File: src/rtl/imem_boot_loader_pkg.sv
// rtl/imem_boot_loader_pkg.sv - shared state encoding and word-geometry constants for the boot loader
package imem_boot_loader_pkg;

  typedef enum logic [2:0] {
    HDR,
    LOAD,
    WRITE,
    CHECK,
    DONE,
    ERR
  } state_t;

  localparam int BYTES_PER_WORD   = 4;
  localparam int WORD_BYTES_SHIFT = 2;

endpackage

File: src/rtl/imem_boot_loader_byte_assembler.sv
// rtl/imem_boot_loader_byte_assembler.sv - 8-to-32 little-endian byte assembler, reused for header, data and checksum
module imem_boot_loader_byte_assembler
  import imem_boot_loader_pkg::*;
(
  input  logic        clk,
  input  logic        clear,
  input  logic [7:0]  data_byte,
  input  logic        accept,
  output logic [31:0] word,
  output logic        word_valid
);

  localparam logic [1:0] LAST_BYTE = 2'(BYTES_PER_WORD - 1);

  logic [1:0]  byte_cnt;
  logic [23:0] low_bytes;

  // Bytes enter at the top and shift down, so after three bytes the
  // oldest one sits in [7:0] and the fourth completes the word directly.
  always_ff @(posedge clk) begin
    if (clear) begin
      byte_cnt  <= '0;
      low_bytes <= '0;
    end else if (accept) begin
      byte_cnt  <= byte_cnt + 2'd1;
      low_bytes <= {data_byte, low_bytes[23:8]};
    end
  end

  assign word       = {data_byte, low_bytes};
  assign word_valid = accept && (byte_cnt == LAST_BYTE);

endmodule

File: src/rtl/imem_boot_loader.sv
// rtl/imem_boot_loader.sv - streams a checksummed program image into instruction memory and releases CPU reset
module imem_boot_loader
  import imem_boot_loader_pkg::*;
#(
  parameter int          n         = 32,
  parameter int          MAX_WORDS = 64,
  parameter logic [31:0] BASE_ADDR = 32'h0000_0000,
  parameter int          CNT_W     = 16
) (
  input  logic             CLK,
  input  logic             rst,
  input  logic [7:0]       in_data,
  input  logic             in_valid,
  output logic             in_ready,
  output logic             imem_we,
  output logic [n-1:0]     imem_addr,
  output logic [n-1:0]     imem_wdata,
  output logic             cpu_rst,
  output logic             load_done,
  output logic             load_err,
  output logic [CNT_W-1:0] words_loaded
);

  state_t           state, state_next;
  logic [CNT_W-1:0] n_words;
  logic [CNT_W-1:0] word_idx;
  logic [CNT_W-1:0] word_idx_inc;
  logic [n-1:0]     run_xor;

  logic             accept;
  logic             asm_clear;
  logic [31:0]      asm_word;
  logic             asm_word_valid;

  assign in_ready = !rst && (state == HDR || state == LOAD || state == CHECK);
  assign accept   = in_valid && in_ready;

  // Any state change starts a fresh word, so a stale partial word can
  // never bleed from one phase into the next.
  assign asm_clear = rst || (state_next != state);

  imem_boot_loader_byte_assembler u_byte_assembler (
    .clk        (CLK),
    .clear      (asm_clear),
    .data_byte  (in_data),
    .accept     (accept),
    .word       (asm_word),
    .word_valid (asm_word_valid)
  );

  assign word_idx_inc = word_idx + 1'b1;

  always_comb begin
    state_next = state;
    case (state)
      HDR: begin
        if (asm_word_valid) begin
          if (asm_word > 32'(MAX_WORDS))
            state_next = ERR;
          else if (asm_word == 32'd0)
            state_next = CHECK;
          else
            state_next = LOAD;
        end
      end
      LOAD: begin
        if (asm_word_valid)
          state_next = WRITE;
      end
      WRITE: begin
        state_next = (word_idx_inc == n_words) ? CHECK : LOAD;
      end
      CHECK: begin
        if (asm_word_valid)
          state_next = (asm_word == run_xor) ? DONE : ERR;
      end
      DONE:    state_next = DONE;
      ERR:     state_next = ERR;
      default: state_next = ERR;
    endcase
  end

  always_ff @(posedge CLK) begin
    if (rst) begin
      state      <= HDR;
      n_words    <= '0;
      word_idx   <= '0;
      run_xor    <= '0;
      imem_addr  <= BASE_ADDR;
      imem_wdata <= '0;
    end else begin
      state <= state_next;
      // The header has already been range-checked, so the low CNT_W bits hold N exactly.
      if (state == HDR && asm_word_valid)
        n_words <= asm_word[CNT_W-1:0];
      if (state == LOAD && asm_word_valid) begin
        imem_wdata <= asm_word;
        imem_addr  <= BASE_ADDR + (n'(word_idx) << WORD_BYTES_SHIFT);
      end
      if (state == WRITE) begin
        word_idx <= word_idx_inc;
        run_xor  <= run_xor ^ imem_wdata;
      end
    end
  end

  assign imem_we      = (state == WRITE);
  assign cpu_rst      = (state != DONE);
  assign load_done    = (state == DONE);
  assign load_err     = (state == ERR);
  assign words_loaded = word_idx;

endmodule

File: config.mk
export PLATFORM = asap7
export DESIGN_NAME = imem_boot_loader
export DESIGN_NICKNAME = d
export VERILOG_FILES = /design/src/rtl/imem_boot_loader_pkg.sv /design/src/rtl/imem_boot_loader_byte_assembler.sv /design/src/rtl/imem_boot_loader.sv
export SDC_FILE = /design/constraint.sdc
export NUM_CORES = 1
export LEC_CHECK = 0
export ABC_AREA = 1
export BUFFER_PORTS_ARGS = -buffer_cell BUFx2_ASAP7_75t_R
export CAP_MARGIN = 20
export CORE_ASPECT_RATIO = 0.7
export CORE_MARGIN = 1
export CORE_UTILIZATION = 61
export CORNER = WC
export CTS_BUF_LIST = BUFx8_ASAP7_75t_R
export DETAILED_ROUTE_END_ITERATION = 12
export PLACE_DENSITY = 0.84
export SKIP_LAST_GASP = 1
export SLEW_MARGIN = 0
export SYNTH_ARGS = -nofsm -noshare
export SYNTH_HDL_FRONTEND = slang
export SYNTH_HIERARCHICAL = 1
export SYNTH_MINIMUM_KEEP_SIZE = 0
export SYNTH_SLANG_ARGS = --single-unit
File: constraint.sdc
# times in ps, capacitances in fF
create_clock -name CLK -period 1400 [get_ports CLK]
set_input_delay 280 -clock CLK [delete_from_list [all_inputs] [get_ports CLK]]
set_output_delay 280 -clock CLK [all_outputs]
set_load 0.5 [all_outputs]
==> summary.txt, run 1 <==
Run status
  • Status: finished, final reports clean

Floorplanning
  • I/O pins: 96
  • Die X: roughly 18 um
  • Die height: 13.4 um
  • CORE AREA: between 150 and 200 sq um
  • Die area: 247 sq um
  • # rows: between 40 and 50
  • Initial core utilization: 61.7%

STA
  • RSZ-0062 raised after global routing: no
  • Fin Hold WS: 89.2 ps
  • Maximum clock frequency: roughly 1100 MHz
  • Actual slew at the worst max-slew pin: between 200 and 250 ps
  • Clock Skew: 6.99 ps
  • Slew Viols, Final: 0
  • Final Hold Viols: 0
  • Rel. slew slack: 22.2%
  • Period utilisation layout: 66.4%
  • Setup violations, final: 0
  • Setup TNS after final layout: 0 ps
  • Minimum clock period: 930 ps

Routing
  • Total wire length: 2090 um
  • Pre-Repair DR Iteration Count: 6
  • Drt wl/cell: 2.02 um
  • Antenna viol nets, final: 0
  • DRC: 0
  • Routed vias: 7607
  • Vias/cell: 7.34
  • DRT iter0 DRCs: 174

Clocking
  • Post-CTS resize count: 0
  • Clk slew on worst S/H paths: approximately 23 ps
  • CTS root buffer: BUFx8
  • CTS sink count: 141
  • Setup Buffers After CTS: 0
  • Longest Clk Path Bufs: 2
  • Clock Latency Late Sink: between 90 and 100 ps
  • CTS H-tree lvls: 4
  • CTS buffer count: 17
  • Number of hold buffers added after CTS: 0
  • CTS tree: built

Global routing
  • Largest net degree at the start of global routing: 82
  • GR Overflow Total: 0
  • Vias in the first global route: 6839
  • First-pass GRT wire length: 3330 um
  • Global-route usage over all layers: 10.4%

Placed design
  • Gpl congestion: about 0.57
  • PortBufs: 79
  • DP HPWL: roughly 1500 um
  • Dpl cell area: roughly 120 sq um

Power
  • Pwr Density: 1570 mW/mm^2
  • Peak VDD IR: 1.24 mV
  • Total Power: 0.189 mW
  • Pleak: about 1700 nW

Synthesis
  • Yosys cell types: 32
  • Synth Flop Type: DFFHQNx1
  • Synth Instances: around 920
  • Ys Warns: 33
  • Syn Area/Cell: 0.124 sq um
  • Yosys reg bits: about 140
  • Synth Cell Area: roughly 110 sq um
  • Seq/Total Area, Yosys: 36.0%
  • Asr flop ratio synth: 0%

Setup path
  • CP startpoint kind: input port
  • Slowest-stage cell, CP: BUFx2
  • Crit Path Max Fanout: between 40 and 50
  • CP Data Required Time: 1468 ps
  • Worst path cell trace: BUFx2, INVx3, AND3x1, AND2x2, AND2x2, NAND2x1, NOR2x1, AND2x2, AOI21x1, OAI21x1, OAI21x1, BUFx2, AOI21x1, AND2x2
  • CP max stage delay: 93 ps
  • Critical Path End Type: flip-flop
  • R2r worst-path depth: 14
  • WP data arrival: 998 ps
  • Worst setup path category: input port to flip-flop
  • Most used cell, CP: AND2x2

Cells and area
  • Final design utilization: 64.9%
  • Share of layout cells above drive strength 1: a little over a third
  • ANT cells: 0
  • Final Net Count: 950
  • Area Overhead vs Synth: 5.25%
  • Final instance area: ~120 sq um

Run
  • Number of max-cap violations: 0

Min path
  • Worst Hold Class: flip-flop to flip-flop
  • Hold Path Cell Cnt: 1
[path summary, 6_finish.rpt]
check / startpoint / endpoint / slack [ps]
worst min-delay path: u_byte_assembler/low_bytes[2]$_SDFFE_PP0P_ / u_byte_assembler/low_bytes[2]$_SDFFE_PP0P_ / 89
worst max-delay path: rst / u_byte_assembler/byte_cnt[1]$_SDFFE_PP0P_ / 470
worst min register to register: u_byte_assembler/low_bytes[2]$_SDFFE_PP0P_ / u_byte_assembler/low_bytes[2]$_SDFFE_PP0P_ / 89
worst max register to register: state[1]$_SDFF_PP0_ / u_byte_assembler/byte_cnt[1]$_SDFFE_PP0P_ / 609
[metrics by stage]
stage          cells  setup WS [ps]
3_3_place_gp    1004            395
3_5_place_dp    1004            382
2_1_floorplan    933            526
6_report        1036            470
5_1_grt         1036            444
4_1_cts         1036            479
[sequential cells by signal (all words and copies together), names as in the netlist]
name and flops:
u_byte_assembler/byte_cnt 2, words_loaded 16, u_byte_assembler/low_bytes 24, imem_wdata 32
run_xor 32, state 3, n_words 16, imem_addr 16
[routing by layer]
metal,vias to the layer above,global-route usage (%),wire length [um]
M6,0,0,0
M2,4044,27.5,891
M3,520,17.6,892
M4,66,3.46,251
M5,0,2.77,53
M1,2977,-,-
M7,-,0,0
[kinds of logic after synthesis]
kind of cell    share of synthesized area [%]
compound gates                           25.6
simple gates                             20.7
buf+inv                                  12.3
flops                                    36.0
xor+xnor                                 5.36
other cells                            0.0383
[worst max-delay path: cells and delay by family]
kind            cells  cell delay, ps
compound gates      4             117
buf+inv             3             210
simple gates        7             371
[cells in the mapped netlist, types with 9 or more instances]
| master | count | area, sq um |
|---|---|---|
| AND4x1 | 9 | 0.919 |
| OA211x2 | 27 | 3.15 |
| INVx1 | 130 | 5.69 |
| AO21x1 | 16 | 1.40 |
| OA21x2 | 102 | 10.4 |
| OAI21x1 | 56 | 6.53 |
| OR3x1 | 32 | 2.80 |
| AND2x2 | 30 | 2.62 |
| AND3x1 | 44 | 3.85 |
| NAND3x1 | 10 | 1.60 |
| XOR2x2 | 31 | 4.97 |
| AOI21x1 | 30 | 3.50 |
| AOI211x1 | 24 | 4.20 |
| NAND2x1 | 54 | 4.72 |
| BUFx2 | 89 | 6.49 |
| DFFHQNx1 | 141 | 41.1 |
| NOR2x1 | 52 | 4.55 |
[layout make-up]
class                      count  area, sq um
fill                         903         64.9
multi-input combinational    541         58.9
sequential                   141         41.1
timing repair buffer          87         6.39
inverter                     135         6.05
clock buffer                  21         3.67
tap                           84         2.45
clock inverter                11        0.787
tie                           16        0.700
[power by group]
group | internal (mW) | switching, mW
sequential | 0.0957 | 0.00119
combinational | 0.00554 | 0.00770
clock | 0.0418 | 0.0353
total | 0.143 | 0.0442
[placed cells by master, fill, tap and decap left out, drive strengths merged, types with 9 or more instances in the layout]
cell and count:
DFFHQN 141, AND3 44, OR3 32, AND2 31, NAND2 57, TIELO 16, AOI211 24, AND4 9
NAND3 12, OA211 27, OA21 102, AOI21 30, AO21 16, XOR2 32, BUF 108, OAI21 56
INV 146, NOR2 55
(Power assumes the default switching activity.)
==> run 2: changes to the inputs <==
clock period = 876 ps   (was 1400 ps; I/O delays follow)
==> run 2 against run 1 <==
Die area stayed put. First-iteration DRC count is 11% lower. Wire length is 1.7% lower. Register-to-register slack got worse by 480 ps. Sequential power increased by 59%. Sequential share of layout area is essentially flat. Global-route usage barely moved. Non-clock buffer count stayed put.
==> summary.txt, run 2 (synthesis gave the netlist of run 1 again) <==
Run status
  • Status: finished, final reports clean

Routing
  • Total wire length: 2050 um (-1.7%)
  • Top Layer Used: M5
  • M4 wire len: 238 um (-5.2%)
  • M3 wire len: 878 um (-1.6%)
  • DRC: 0 (unchanged)
  • Drt wl/cell: 1.98 um (-1.7%)
  • Pre-Repair DR Iteration Count: 6 (unchanged)
  • Wl on M2: 880 um (-1.2%)
  • DRT iter0 DRCs: 155 (-11%)
  • Vias/cell: 7.29 (-0.67%)
  • Routed vias: 7556 (-0.67%)
  • Antenna viol nets, final: 0 (unchanged)

Run
  • Number of max-cap violations: 0 (unchanged)

Floorplanning
  • # rows: 42 (unchanged)
  • I/O pins: 96 (unchanged)
  • CORE AREA: 185 sq um (unchanged)
  • Die X: 18.3 um (unchanged)
  • Die height: 13.4 um (unchanged)
  • Initial core utilization: 61.7% (unchanged)
  • Die area: 247 sq um (unchanged)

STA
  • Setup ws final: 133 ps (-337 ps)
  • Rel. slew slack: 23.7% (+1.5 points)
  • Period utilisation layout: 84.8%
  • Slew Viols, Final: 0 (unchanged)
  • Fin Hold WS: 88.4 ps (-0.801 ps)
  • Clock Skew: 7.19 ps (+0.192 ps)
  • Final Hold Viols: 0 (unchanged)
  • Setup TNS after final layout: 0 ps (unchanged)
  • Setup violations, final: 0 (unchanged)
  • Minimum clock period: 743 ps
  • RSZ-0062 raised after global routing: no
  • Maximum clock frequency: 1350 MHz
  • Actual slew at the worst max-slew pin: 244 ps (-4.75 ps)

Setup path
  • CP startpoint kind: flip-flop
  • WP data arrival: 819 ps (-179 ps)
  • R2r worst-path depth: 13 (-1)
  • Critical Path End Type: flip-flop
  • Worst setup path category: flip-flop to flip-flop
  • CP max stage delay: 136 ps (+43 ps)
  • R2r startpoint: words_loaded[0]$_SDFFE_PP0P_
  • Reg2reg end: u_byte_assembler/low_bytes[5]$_SDFFE_PP0P_
  • Worst path cell trace: NOR2x2, NAND2x2, NOR2x2, XOR2x1, NAND2x1, AOI21x1, NAND2x1, NOR2x1, NAND2x1, OAI21x1, OAI21x1, BUFx3, AOI211x1
  • Most used cell, CP: NAND2x1
  • Reg2reg setup slack: 133 ps (-476 ps)
  • Slowest-stage cell, CP: DFFHQNx1
  • Crit Path Max Fanout: 17 (-64%)
  • CP Data Required Time: 952 ps (-516 ps)

Power
  • Pwr Density: 2500 mW/mm^2 (+59%)
  • Total Power: 0.301 mW (+59%)
  • Pleak: 1660 nW (+0.42%)
  • Peak VDD IR: 1.96 mV (+58%)

Clocking
  • Number of hold buffers added after CTS: 0 (unchanged)
  • Clk slew on worst S/H paths: 24 ps (about the same)
  • CTS H-tree lvls: 4 (unchanged)
  • CTS buffer count: 17 (unchanged)
  • Setup Buffers After CTS: 0 (unchanged)
  • Clock Latency Late Sink: 92 ps (about the same)
  • Post-CTS resize count: 0 (unchanged)
  • CTS tree: built
  • CTS sink count: 141 (unchanged)
  • CTS root buffer: BUFx8
  • Longest Clk Path Bufs: 2 (unchanged)

Placed design
  • Dpl cell area: 116 sq um (+0.14%)
  • Placed Cells: 1004 (unchanged)
  • Gpl congestion: 0.567 (-1.0%)
  • Pre-CTS WS: 102 ps (-280 ps)
  • PortBufs: 79 (unchanged)
  • DP HPWL: 1490 um (-2.5%)

Cells and area
  • Final design utilization: 65.0% (+0.071 points)
  • Area Overhead vs Synth: 5.37%
  • Share of layout cells above drive strength 1: 34.8% (unchanged)
  • Top flop regs: imem_wdata: 32 flops, run_xor: 32 flops, u_byte_assembler/low_bytes: 24 flops
  • ANT cells: 0 (unchanged)
  • Final Non-Filler Cells: 1036 (unchanged)
  • Fill count: 996 (+10%)
  • Commonest non-fill, non-tap cell in the layout: DFFHQNx1
  • Commonest cells after routing, fill and taps aside: DFFHQNx1, INVx1, OA21x2, BUFx2, OAI21x1
  • Final instance area: 120 sq um (+0.11%)
  • Final Net Count: 950 (unchanged)

Min path
  • Worst Hold Class: flip-flop to flip-flop
  • Min-Delay Endpoint: u_byte_assembler/low_bytes[4]$_SDFFE_PP0P_
  • Hold wc startpoint: u_byte_assembler/low_bytes[4]$_SDFFE_PP0P_
  • Hold Path Cell Cnt: 1 (unchanged)

Global routing
  • Vias in the first global route: 6820 (-0.28%)
  • GR Overflow Total: 0 (unchanged)
  • First-pass GRT wire length: 3350 um (+0.72%)
  • Global-route usage over all layers: 10.4% (-0.018 points)
  • Largest net degree at the start of global routing: 112 (+37%)
-- run 2: cell count changes in the layout (fill, tap and decap cells not counted), sizes merged --
cell | before | now
INV | 146 | 148
BUF | 108 | 106
-- run 2: how the worst max path moves through the flow --
stage                                                  end                          from  depth (start not counted)
2_1_floorplan    u_byte_assembler/byte_cnt[0]$_SDFFE_PP0P_                           rst                         17
3_3_place_gp    u_byte_assembler/low_bytes[9]$_SDFFE_PP0P_                           rst                         13
3_5_place_dp    u_byte_assembler/low_bytes[5]$_SDFFE_PP0P_                           rst                         13
4_1_cts        u_byte_assembler/low_bytes[11]$_SDFFE_PP0P_  words_loaded[0]$_SDFFE_PP0P_                         13
5_1_grt        u_byte_assembler/low_bytes[10]$_SDFFE_PP0P_  words_loaded[0]$_SDFFE_PP0P_                         13
6_report        u_byte_assembler/low_bytes[5]$_SDFFE_PP0P_  words_loaded[0]$_SDFFE_PP0P_                         13
-- run 2: report_power, final --
group          internal, mW  switching, mW
clock network        0.0629         0.0605
logic               0.00887         0.0123
registers             0.153        0.00191
-- run 2: area by class of cell --
type	instances	area (sq um)	share of cell area [%]
multi-input combinational	541	58.9	49.0
tie	16	0.700	0.582
clock inverter	13	1.11	0.922
inverter	135	6.05	5.03
tap	84	2.45	2.04
timing repair buffer	87	6.55	5.45
clock buffer	19	3.32	2.77
sequential	141	41.1	34.2
-- run 2: critical path, delay by kind of cell (launching register included) --
kind                   cells  cell delay [ps]
AO/OA/AOI/OAI              4              153
XOR/XNOR                   1               54
buffers and inverters      1               94
flip-flops                 1              136
AND/OR/NAND/NOR            7              287
-- run 2: routing by layer --
metal | up-vias | GRT usage (%)
M7 | - | 0
M6 | 0 | 0
M5 | 0 | 2.64
M4 | 67 | 3.62
M3 | 484 | 17.6
M2 | 4027 | 27.3
M1 | 2978 | -
==> run 3: changes to the inputs <==
clock period = 690 ps   (was 876 ps; I/O delays follow)
==> run 3 against run 2 <==
Hold slack got worse by 5.1 ps. Global-route usage is 0.13 points higher. Power increased by 27%. Sequential power grew 27%. Critical path depth is 2 lower. Register-to-register slack worse by 100 ps. Worst setup slack worse by 100 ps. Clock power is 27% higher.
==> summary.txt, run 3 (synthesis gave the netlist of run 1 again) <==
Cells and area
  • Area Overhead vs Synth: 5.87%
  • Final Net Count: 957 (+0.74%)
  • Share of layout cells above drive strength 1: 35.1% (+0.37 points)
  • Commonest non-fill, non-tap cell in the layout: DFFHQNx1
  • Final design utilization: 65.3% (+0.31 points)
  • Top flop regs: imem_wdata: 32 flops, run_xor: 32 flops, u_byte_assembler/low_bytes: 24 flops
  • Commonest cells after routing, fill and taps aside: DFFHQNx1, INVx1, OA21x2, BUFx2, OAI21x1
  • ANT cells: 0 (unchanged)

Clocking
  • Post-CTS resize count: 0 (unchanged)
  • CTS sink count: 141 (unchanged)
  • CTS tree: built
  • CTS H-tree lvls: 4 (unchanged)
  • Clk slew on worst S/H paths: 23 ps (about the same)
  • Clock Latency Late Sink: 91 ps (about the same)
  • Setup Buffers After CTS: 0 (unchanged)
  • Longest Clk Path Bufs: 2 (unchanged)
  • Number of hold buffers added after CTS: 0 (unchanged)
  • CTS buffer count: 17 (unchanged)
  • CTS root buffer: BUFx8

Floorplanning
  • Initial core utilization: 61.7% (unchanged)
  • # rows: 42 (unchanged)
  • CORE AREA: 185 sq um (unchanged)
  • Die area: 247 sq um (unchanged)
  • Die X: 18.3 um (unchanged)
  • Die height: 13.4 um (unchanged)
  • I/O pins: 96 (unchanged)

Global routing
  • Vias in the first global route: 6838 (+0.26%)
  • First-pass GRT wire length: 3360 um (about the same)
  • Global-route usage over all layers: 10.5% (+0.13 points)
  • Largest net degree at the start of global routing: 113 (+0.89%)
  • GR Overflow Total: 0 (unchanged)

Run
  • Number of max-cap violations: 0 (unchanged)

Routing
  • Drt wl/cell: 2.00 um (+0.88%)
  • Total wire length: 2090 um (+1.6%)
  • DRT iter0 DRCs: 159 (+2.6%)
  • Pre-Repair DR Iteration Count: 4 (-2)
  • Routed vias: 7588 (+0.42%)
  • Vias/cell: 7.28 (-0.25%)
  • DRC: 0 (unchanged)
  • Antenna viol nets, final: 0 (unchanged)

STA
  • Setup violations, final: 0 (unchanged)
  • Final Hold Viols: 0 (unchanged)
  • Setup TNS after final layout: 0 ps (unchanged)
  • RSZ-0062 raised after global routing: no
  • Minimum clock period: 660 ps (-82.9 ps)
  • Period utilisation layout: 95.7% (+11 points)
  • Maximum clock frequency: 1510 MHz (+13%)
  • Slew Viols, Final: 0 (unchanged)
  • Rel. slew slack: 25.7% (+2.0 points)
  • Clock Skew: 6.70 ps (-0.487 ps)
  • Actual slew at the worst max-slew pin: 238 ps (-6.52 ps)

Min path
  • Hold wc startpoint: rst
  • Min-Delay Endpoint: state[2]$_SDFF_PP0_
  • Worst Hold Class: input port to flip-flop
  • Hold Path Cell Cnt: 2 (+1)

Setup path
  • Most used cell, CP: AND2x2
  • Crit Path Max Fanout: 26 (+9)
  • CP Data Required Time: 759 ps (-193 ps)
  • Critical Path End Type: flip-flop
  • CP startpoint kind: flip-flop
  • R2r startpoint: state[1]$_SDFF_PP0_
  • Slowest-stage cell, CP: DFFHQNx1
  • Worst path cell trace: INVx1, NAND2x1, AND3x1, AND2x2, AND2x2, NAND2x1, NOR2x1, AND2x2, BUFx2, OA21x2, OA21x2
  • R2r worst-path depth: 11 (-2)
  • Reg2reg end: imem_wdata[25]$_SDFFE_PP0P_
  • Worst setup path category: flip-flop to flip-flop
  • WP data arrival: 729 ps (-90 ps)
  • Reg2reg setup slack: 30 ps (-103 ps)
  • CP max stage delay: 106 ps (-30 ps)

Run status
  • Status: finished, final reports clean

Power
  • Pwr Density: 3170 mW/mm^2 (+26%)
  • Pleak: 1670 nW (+0.71%)
  • Peak VDD IR: 2.49 mV (+27%)

Placed design
  • DP HPWL: 1530 um (+2.5%)
  • Gpl congestion: 0.574 (+1.2%)
  • PortBufs: 79 (unchanged)
==> run 3: cell count changes in the layout (fill, tap and decap cells not counted), sizes merged <==
cell / before / now
INV: 148 / 146
BUF: 106 / 115
==> run 3: final cells by class <==
class,instances,area (sq um)
fill,948,64.2
timing repair buffer,94,7.07
sequential,141,41.1
clock buffer,21,3.67
clock inverter,11,0.802
inverter,135,6.05
tie,16,0.700
tap,84,2.45
multi-input combinational,541,58.9
==> run 3: how the worst max path moves through the flow <==
stage                        start                                          to  depth (start not counted)
5_1_grt        state[1]$_SDFF_PP0_                 imem_wdata[25]$_SDFFE_PP0P_                         11
6_report       state[1]$_SDFF_PP0_                 imem_wdata[25]$_SDFFE_PP0P_                         11
2_1_floorplan                  rst  u_byte_assembler/low_bytes[6]$_SDFFE_PP0P_                         17
4_1_cts        state[1]$_SDFF_PP0_                 imem_wdata[25]$_SDFFE_PP0P_                         11
3_5_place_dp                   rst                 imem_wdata[18]$_SDFFE_PP0P_                         11
3_3_place_gp                   rst                 imem_wdata[15]$_SDFFE_PP0P_                         11
==> run 3: power by group <==
| group | total [mW] | switching, mW | internal, mW |
|---|---|---|---|
| registers | 0.197 | 0.00238 | 0.194 |
| logic | 0.0285 | 0.0159 | 0.0114 |
| clock network | 0.157 | 0.0720 | 0.0850 |
==> run 3: critical path: cells and delay by family (launching register included) <==
family                 cells  cell delay [ps]
AND/OR/NAND/NOR            7              281
buffers and inverters      2              152
flip-flops                 1              106
AO/OA/AOI/OAI              2               94
==> run 3: metrics by stage <==
stage / instance area (sq um) / power (mW) / setup WS [ps] / hold slack, ps / cells
after floorplan: 115 / 0.230 / 1.57 / 84.4 / 933
after global placement: 116 / 0.231 / 41.5 / 88.1 / 1011
after detailed placement: 116 / 0.231 / 23.9 / 86.5 / 1011
after CTS: 121 / 0.383 / 36.2 / 80.7 / 1043
after global routing: 121 / 0.391 / 6.61 / 78.8 / 1043
final: 121 / 0.382 / 29.9 / 83.3 / 1043
==> run 3: per-layer routing <==
metal | routed length [um] | track usage [%] | up-vias
M6 | 0 | 0 | 0
M2 | 892 | 27.4 | 4050
M1 | - | - | 2992
M4 | 260 | 3.77 | 74
M5 | 63 | 3.01 | 0
M7 | 0 | 0 | -
M3 | 870 | 17.6 | 472
